<file path="config.mk">
export PLATFORM = ihp-sg13g2
export DESIGN_NAME = slg46620_cnt_dly_flat
export DESIGN_NICKNAME = d
export VERILOG_FILES = /design/src/rtl/slg46620_cnt0_pkg.sv /design/src/rtl/slg46620_cnt_dly_if.sv /design/src/rtl/cnt_dly_edge_detect.sv /design/src/rtl/slg46620_cnt_dly.sv /design/src/flat_wrapper.sv
export SDC_FILE = /design/constraint.sdc
export NUM_CORES = 1
export LEC_CHECK = 0
export BUFFER_PORTS_ARGS = -buffer_cell sg13g2_buf_2
export CORE_MARGIN = 20
export CORE_UTILIZATION = 58
export CTS_CLUSTER_SIZE = 6
export DETAILED_ROUTE_END_ITERATION = 16
export GPL_ROUTABILITY_DRIVEN = 1
export PLACE_DENSITY = 0.86
export SLEW_MARGIN = 20
export SYNTH_ARGS = -nofsm -noshare
export SYNTH_HDL_FRONTEND = slang
export SYNTH_SLANG_ARGS = --single-unit
</file>
<file path="constraint.sdc">
create_clock -name i_clk -period 3.55 [get_ports i_clk]
set_input_delay 0.5325 -clock i_clk [delete_from_list [all_inputs] [get_ports i_clk]]
set_output_delay 0.5325 -clock i_clk [all_outputs]
set_load 0.05 [all_outputs]
</file>
<file path="src/rtl/slg46620_cnt0_pkg.sv">
// Shared types and constants for the SLG46620-style CNT/DLY macrocell.
package slg46620_cnt0_pkg;

    typedef enum logic {
        DLY = 1'b0,
        CNT = 1'b1
    } func_t;

    typedef enum logic [1:0] {
        Rising_Edge  = 2'd0,
        Falling_Edge = 2'd1,
        Both_Edge    = 2'd2,
        High_Level   = 2'd3
    } edge_t;

    localparam int              CNT_W   = 14;
    localparam logic [CNT_W-1:0] CNT_MAX = 14'h3FFF;
    localparam logic [CNT_W-1:0] CNT_ONE = 14'd1;

    // Count value at which a tick produces the output pulse.
    function automatic logic [CNT_W-1:0] terminal_count(input logic up);
        return up ? CNT_MAX : '0;
    endfunction

endpackage

</file>
<file path="src/rtl/slg46620_cnt_dly_if.sv">
// Configuration, data and output signals of one CNT/DLY macrocell.
interface slg46620_cnt_dly_if;
    import slg46620_cnt0_pkg::*;

    logic [3:0]       i_clk_source_mux;
    logic [15:0]      i_clk_ens;
    logic [CNT_W-1:0] i_data_from_register;
    func_t            i_macrocell_function_select;
    edge_t            i_edge_reset_mode_select;
    logic             i_reset_set_mode;
    logic             i_keep;
    logic             i_up;
    logic             i_resetin_timer;
    logic             i_in;
    logic             o_out;
    logic             o_edge_detect_out;

    modport master (
        output i_clk_source_mux, i_clk_ens, i_data_from_register,
               i_macrocell_function_select, i_edge_reset_mode_select,
               i_reset_set_mode, i_keep, i_up, i_resetin_timer, i_in,
        input  o_out, o_edge_detect_out
    );

    modport slave (
        input  i_clk_source_mux, i_clk_ens, i_data_from_register,
               i_macrocell_function_select, i_edge_reset_mode_select,
               i_reset_set_mode, i_keep, i_up, i_resetin_timer, i_in,
        output o_out, o_edge_detect_out
    );

endinterface

</file>
<file path="src/rtl/cnt_dly_edge_detect.sv">
// Registers the previous input level and flags transitions matching the selected edge mode.
module cnt_dly_edge_detect
    import slg46620_cnt0_pkg::*;
(
    input  logic  clk,
    input  logic  rst,
    input  logic  in,
    input  edge_t mode,
    input  logic  suppress,
    output logic  evt,
    output logic  toggle,
    output logic  edge_out
);

    logic prev_q, prev_d;
    logic edge_out_q, edge_out_d;

    always_comb begin
        toggle = in ^ prev_q;
        case (mode)
            Rising_Edge:  evt = in & ~prev_q;
            Falling_Edge: evt = ~in & prev_q;
            Both_Edge:    evt = in ^ prev_q;
            default:      evt = in;
        endcase
        prev_d     = in;
        edge_out_d = evt & ~suppress;
    end

    always_ff @(posedge clk or posedge rst) begin
        if (rst) begin
            prev_q     <= 1'b0;
            edge_out_q <= 1'b0;
        end else begin
            prev_q     <= prev_d;
            edge_out_q <= edge_out_d;
        end
    end

    assign edge_out = edge_out_q;

endmodule

</file>
<file path="src/rtl/slg46620_cnt_dly.sv">
// SLG46620-style 14-bit counter/delay macrocell: periodic pulse (CNT) or edge delay/glitch filter (DLY).
// Define SLG_CNT_DLY_FSM_EN to honour i_up/i_keep; otherwise the counter always counts down.
module slg46620_cnt_dly
    import slg46620_cnt0_pkg::*;
(
    input  logic              i_clk,
    input  logic              i_reset,
    slg46620_cnt_dly_if.slave bus
);

    logic [CNT_W-1:0] count_q, count_d;
    logic             out_q, out_d;
    logic             init_q, init_d;
    logic             pending_q, pending_d;
    logic             target_q, target_d;

    logic             tick, evt, toggle, up_en, keep_en;
    logic [CNT_W-1:0] n_val, term;
    edge_t            eff_mode;

`ifdef SLG_CNT_DLY_FSM_EN
    assign up_en   = bus.i_up;
    assign keep_en = bus.i_keep;
`else
    logic unused_fsm_inputs;
    assign up_en             = 1'b0;
    assign keep_en           = 1'b0;
    assign unused_fsm_inputs = bus.i_up ^ bus.i_keep;
`endif

    assign tick  = bus.i_clk_ens[bus.i_clk_source_mux];
    assign n_val = bus.i_data_from_register;
    assign term  = terminal_count(up_en);

    // A level has no meaning for a delay line, so DLY treats High_Level as Both_Edge.
    always_comb begin
        eff_mode = bus.i_edge_reset_mode_select;
        if (bus.i_macrocell_function_select == DLY && eff_mode == High_Level)
            eff_mode = Both_Edge;
    end

    cnt_dly_edge_detect u_edge (
        .clk      (i_clk),
        .rst      (i_reset),
        .in       (bus.i_in),
        .mode     (eff_mode),
        .suppress (init_q),
        .evt      (evt),
        .toggle   (toggle),
        .edge_out (bus.o_edge_detect_out)
    );

    always_comb begin
        count_d   = count_q;
        out_d     = out_q;
        init_d    = 1'b0;
        pending_d = pending_q;
        target_d  = target_q;
        if (init_q || bus.i_resetin_timer) begin
            count_d   = n_val;
            out_d     = 1'b0;
            pending_d = 1'b0;
        end else if (bus.i_macrocell_function_select == CNT) begin
            out_d     = 1'b0;
            pending_d = 1'b0;
            if (evt) begin
                count_d = bus.i_reset_set_mode ? term : n_val;
            end else if (tick && !keep_en) begin
                if (count_q == term) begin
                    out_d   = 1'b1;
                    count_d = n_val;
                end else if (up_en) begin
                    count_d = count_q + CNT_ONE;
                end else begin
                    count_d = count_q - CNT_ONE;
                end
            end
        end else begin
            if (evt) begin
                // An edge back to the current output level is a glitch: drop the pending change.
                if (bus.i_in == out_q) begin
                    pending_d = 1'b0;
                end else begin
                    pending_d = 1'b1;
                    count_d   = n_val;
                    target_d  = bus.i_in;
                end
            end else if (toggle) begin
                out_d     = bus.i_in;
                pending_d = 1'b0;
            end else if (pending_q && tick) begin
                if (count_q == '0) begin
                    out_d     = target_q;
                    pending_d = 1'b0;
                end else begin
                    count_d = count_q - CNT_ONE;
                end
            end
        end
    end

    always_ff @(posedge i_clk or posedge i_reset) begin
        if (i_reset) begin
            count_q   <= '0;
            out_q     <= 1'b0;
            init_q    <= 1'b1;
            pending_q <= 1'b0;
            target_q  <= 1'b0;
        end else begin
            count_q   <= count_d;
            out_q     <= out_d;
            init_q    <= init_d;
            pending_q <= pending_d;
            target_q  <= target_d;
        end
    end

    assign bus.o_out = out_q;

endmodule

</file>
<file path="src/flat_wrapper.sv">
// flat-port wrapper written by rule: the top's interface ports become plain ports
module slg46620_cnt_dly_flat import slg46620_cnt0_pkg::*;
  (i_clk, i_reset, bus_i_clk_source_mux, bus_i_clk_ens, bus_i_data_from_register, bus_i_macrocell_function_select, bus_i_edge_reset_mode_select, bus_i_reset_set_mode, bus_i_keep, bus_i_up, bus_i_resetin_timer, bus_i_in, bus_o_out, bus_o_edge_detect_out);
  slg46620_cnt_dly_if bus_i ();
  input  logic i_clk;
  input  logic i_reset;
  input wire logic [$bits(bus_i.i_clk_source_mux)-1:0] bus_i_clk_source_mux;
  input wire logic [$bits(bus_i.i_clk_ens)-1:0] bus_i_clk_ens;
  input wire logic [$bits(bus_i.i_data_from_register)-1:0] bus_i_data_from_register;
  input wire logic [$bits(bus_i.i_macrocell_function_select)-1:0] bus_i_macrocell_function_select;
  input wire logic [$bits(bus_i.i_edge_reset_mode_select)-1:0] bus_i_edge_reset_mode_select;
  input wire logic [$bits(bus_i.i_reset_set_mode)-1:0] bus_i_reset_set_mode;
  input wire logic [$bits(bus_i.i_keep)-1:0] bus_i_keep;
  input wire logic [$bits(bus_i.i_up)-1:0] bus_i_up;
  input wire logic [$bits(bus_i.i_resetin_timer)-1:0] bus_i_resetin_timer;
  input wire logic [$bits(bus_i.i_in)-1:0] bus_i_in;
  output wire logic [$bits(bus_i.o_out)-1:0] bus_o_out;
  output wire logic [$bits(bus_i.o_edge_detect_out)-1:0] bus_o_edge_detect_out;
  assign bus_i.i_clk_source_mux = bus_i_clk_source_mux;
  assign bus_i.i_clk_ens = bus_i_clk_ens;
  assign bus_i.i_data_from_register = bus_i_data_from_register;
  assign bus_i.i_macrocell_function_select = bus_i_macrocell_function_select;
  assign bus_i.i_edge_reset_mode_select = bus_i_edge_reset_mode_select;
  assign bus_i.i_reset_set_mode = bus_i_reset_set_mode;
  assign bus_i.i_keep = bus_i_keep;
  assign bus_i.i_up = bus_i_up;
  assign bus_i.i_resetin_timer = bus_i_resetin_timer;
  assign bus_i.i_in = bus_i_in;
  assign bus_o_out = bus_i.o_out;
  assign bus_o_edge_detect_out = bus_i.o_edge_detect_out;
  slg46620_cnt_dly u_core (.i_clk(i_clk), .i_reset(i_reset), .bus(bus_i));
endmodule
</file>
==> results by group <==
Outcome
  • Run status: finished, final reports clean

GRT
  • Via count of the first global-routing pass: 1595
  • Overall overflow remaining after global route: 0
  • Largest net degree at the start of global routing: 9
  • Global-route wire length before repair: 9.84 mm
  • Total routing resource utilization after global routing: 7.25%
  • Antenna violations before repair: 0

Synthesis
  • Fraction of the mapped netlist area in compound gates: 22.6%
  • Main synth FF type: sg13g2_dfrbpq_1
  • Xor and xnor area share after synthesis: 1.58%
  • Main combinational cell family by area after synthesis: simple AND/OR/NAND/NOR gates
  • Part of the Yosys area used for sequential elements: 35.5%
  • Most instantiated library cell after synthesis: sg13g2_o21ai_1
  • Warning count from the yosys run: 1
  • Flop and latch count out of synthesis: 20
  • Top cell types by occurrence after synthesis: sg13g2_o21ai_1 (28), sg13g2_dfrbpq_1 (20), sg13g2_nor2_1 (18)
  • Number of instances in the synthesized netlist: 197
  • Mean instance size in the synthesized netlist: 14.0 µm²
  • Cell type with the highest aggregate area in the netlist: sg13g2_dfrbpq_1
  • Post-synthesis instance area: 2760 µm²
  • Cells taking the most area after synthesis: sg13g2_dfrbpq_1 (35%), sg13g2_o21ai_1 (9.2%), sg13g2_a22oi_1 (5.9%)
  • Share of synthesized area spent on multiplexers: 5.52%
  • Distinct cell type count after synthesis: 29
  • Number of nets in the synthesized netlist: 241
  • Share of the synthesized area in the top cell type: 35.5%
  • Share of synthesized cell area in and, or, nand and nor gates: 30.2%

Floorplan
  • Height of the die: 109 µm
  • Initial cell density of the core: 62.6%
  • Core Area: 4410 µm²
  • Row Count: 17
  • DIE AREA: 11900 µm²
  • Number of well taps: 0
  • Die outline width: 109 µm
  • Number of primary I/O pins: 46

Timing
  • Total count of hold-check failures in the final report: 0
  • Count of endpoints failing setup in the final report: 0
  • Setup Total Neg Slack: 0 ns
  • Final count of pins violating max slew: 0
  • Crit path time final: 2.10 ns
  • Period Utilization, post-route: 59.2%
  • Pins over their fanout limit: 0
  • RSZ-0062 raised after global routing: no
  • Final clock skew: 0.00437 ns
  • Worst slew margin relative to its limit: 88.1%
  • Transition time at the pin with the least slew margin: 0.300 ns
  • Max frequency: 476 MHz
  • Tightest hold margin: 0.297 ns

Setup path
  • Crit path arrival time: 2.17 ns
  • Worst setup path startpoint: bus_i_in
  • Classification of the worst setup path: in -> reg
  • Slowest cell on the critical path: sg13g2_nor4_2
  • Critical Path Source Type: primary input
  • Crit-path max FO: 8
  • Capturing element type of the critical path: flop
  • Cell chain of the critical path: buf_2 -> buf_1 -> nor2b_1 -> a22oi_1 -> and3_1 -> nor4_2 -> nor2_2 -> buf_1 -> buf_1 -> o21ai_1 -> o21ai_1
  • Critical Path Most Common Cell: sg13g2_buf_1
  • Data required time at the worst endpoint: 3.62 ns
  • Origin of the critical flop-to-flop path: u_core.count_q[0]
  • Maximum single-stage delay on the critical path: 0.26 ns

Layout
  • Multi-input combinational cell area: 1660 µm²
  • Share of final-layout standard cells stronger than drive strength 1: 20.3%
  • Fill cell instance count of the final layout: 230
  • Final nets: 297
  • Total area of sequential cells: 980 µm²
  • Layout area overhead: 17.0%
  • # diodes: 0
  • Final Non-Filler Cells: 251
  • Final cell utilization of the core: 73.3%

Placement
  • Count of input and output buffers: 43
  • Placer congestion estimate: 0.630
  • Placed wire-length estimate after detailed placement: 5.05 mm
  • Cells after DPL: 246

CTS
  • CTS tree: done
  • Hold Buf Count CTS: 0
  • Post-CTS setup-driven buffer insertion count: 0
  • Deepest level of the CTS H-tree: 2
  • Clock Sink Count: 20
  • Clock buffer count from CTS: 5
  • Clock transition at the register clock pins on the worst setup and hold paths after CTS: 0.06 ns
  • Resize count post-CTS: 0
  • Deepest clock path buffer count: 2
  • Root Driver: sg13g2_buf_2
  • Source-to-sink clock delay at the later pin of the worst-skew pair: 0.19 ns

Detailed routing
  • DRT Wirelength: 6.10 mm
  • Final antenna-violating net count: 0
  • Detailed-route vias per instance: 6.70
  • Wirelength per Cell: 24.3 µm
  • Residual DRC: 0
  • Number of search-and-repair iterations in the first detailed-routing pass: 4
  • Initial drt markers: 127
  • Via count: 1681

Hold path
  • Worst min path class: reg -> reg
  • Hold_sp: u_core.init_q

Pwr
  • Post-route total power: 0.513 mW
  • Pwr/cell area: 159 nW/µm²
  • Cell leakage power: 88.3 nW
  • IR Drop Worst-Case VDD: 2.73 mV

Run
  • Max Cap Viol: 0
[logic make-up after synthesis]
family,after synthesis
mux,4
buf+inv,18
other cells,1
simple gates,88
compound gates,63
xor+xnor,3
flops,20
[worst max-delay path: cells and delay by family]
kind | cells | cell delay [ns]
AND/OR/NAND/NOR | 4 | 0.70
buffers and inverters | 4 | 0.55
AO/OA/AOI/OAI | 3 | 0.38
[cells in the final DEF (no fill, tap or decap)]
cell,instances
sg13g2_buf_2,48
sg13g2_o21ai_1,28
sg13g2_dfrbpq_1,20
sg13g2_nor2_1,18
sg13g2_a22oi_1,15
sg13g2_a21oi_1,14
sg13g2_buf_1,13
sg13g2_inv_1,11
sg13g2_nand2b_1,10
sg13g2_nand2_1,10
sg13g2_nor3_1,9
sg13g2_nor2b_1,8
sg13g2_and2_1,6
sg13g2_nand3_1,6
sg13g2_nand3b_1,5
sg13g2_mux4_1,4
sg13g2_a21o_1,3
sg13g2_nand4_1,3
sg13g2_and3_1,3
sg13g2_or4_1,3
sg13g2_a221oi_1,3
sg13g2_nor4_2,2
sg13g2_nor4_1,2
sg13g2_xor2_1,2
sg13g2_or2_1,1
sg13g2_xnor2_1,1
sg13g2_and4_1,1
sg13g2_nor2_2,1
sg13g2_tiehi,1
[state kept, by name (all words and copies together) (netlist names)]
name	count
u_core.init_q	1
u_core.u_edge.prev_q	1
u_core.bus.o_out	1
u_core.u_edge.edge_out	1
u_core.count_q	14
u_core.target_q	1
u_core.pending_q	1
[area by class of cell]
class	count	area share [%]
Multi-Input combinational cell	158	51.2
Clock buffer	5	1.40
Sequential cell	20	30.3
Inverter	11	1.85
Timing Repair Buffer	56	15.0
Tie cell	1	0.224
[path summary, 6_finish.rpt]
path / to / slack [ns] / cells after the start
worst max-delay path: u_core.count_q[2] / 1.45 / 11
worst min-delay path: u_core.u_edge.edge_out / 0.30 / 1
worst max register to register: u_core.count_q[10] / 1.62 / 9
worst min register to register: u_core.u_edge.edge_out / 0.30 / 1
max in group asynchronous: u_core.count_q[9] / 2.46 / 4
min in group asynchronous: u_core.count_q[1] / 0.65 / 2
[through the flow]
step	worst slack, ns	area (µm²)
floorplan	1.84	2760
CTS	1.46	3230
finish	1.45	3230
global route	1.29	3230
global placement	1.35	3190
detailed placement	1.26	3190
[report_power, final]
part / switching [mW] / internal (mW)
clock: 0.0450 / 0.0280
sequential: 0.0137 / 0.329
combinational: 0.0518 / 0.0457
[routing by layer]
layer / global-route usage (%) / vias to the layer above / wire, µm
Metal4: 0.0805 / 0 / 275
Metal3: 11.5 / 61 / 2890
Metal2: 18.3 / 769 / 2930
Metal1: - / 851 / -
Metal5: 0 / - / 0
No activity file was read; power rests on OpenSTA's default activity.
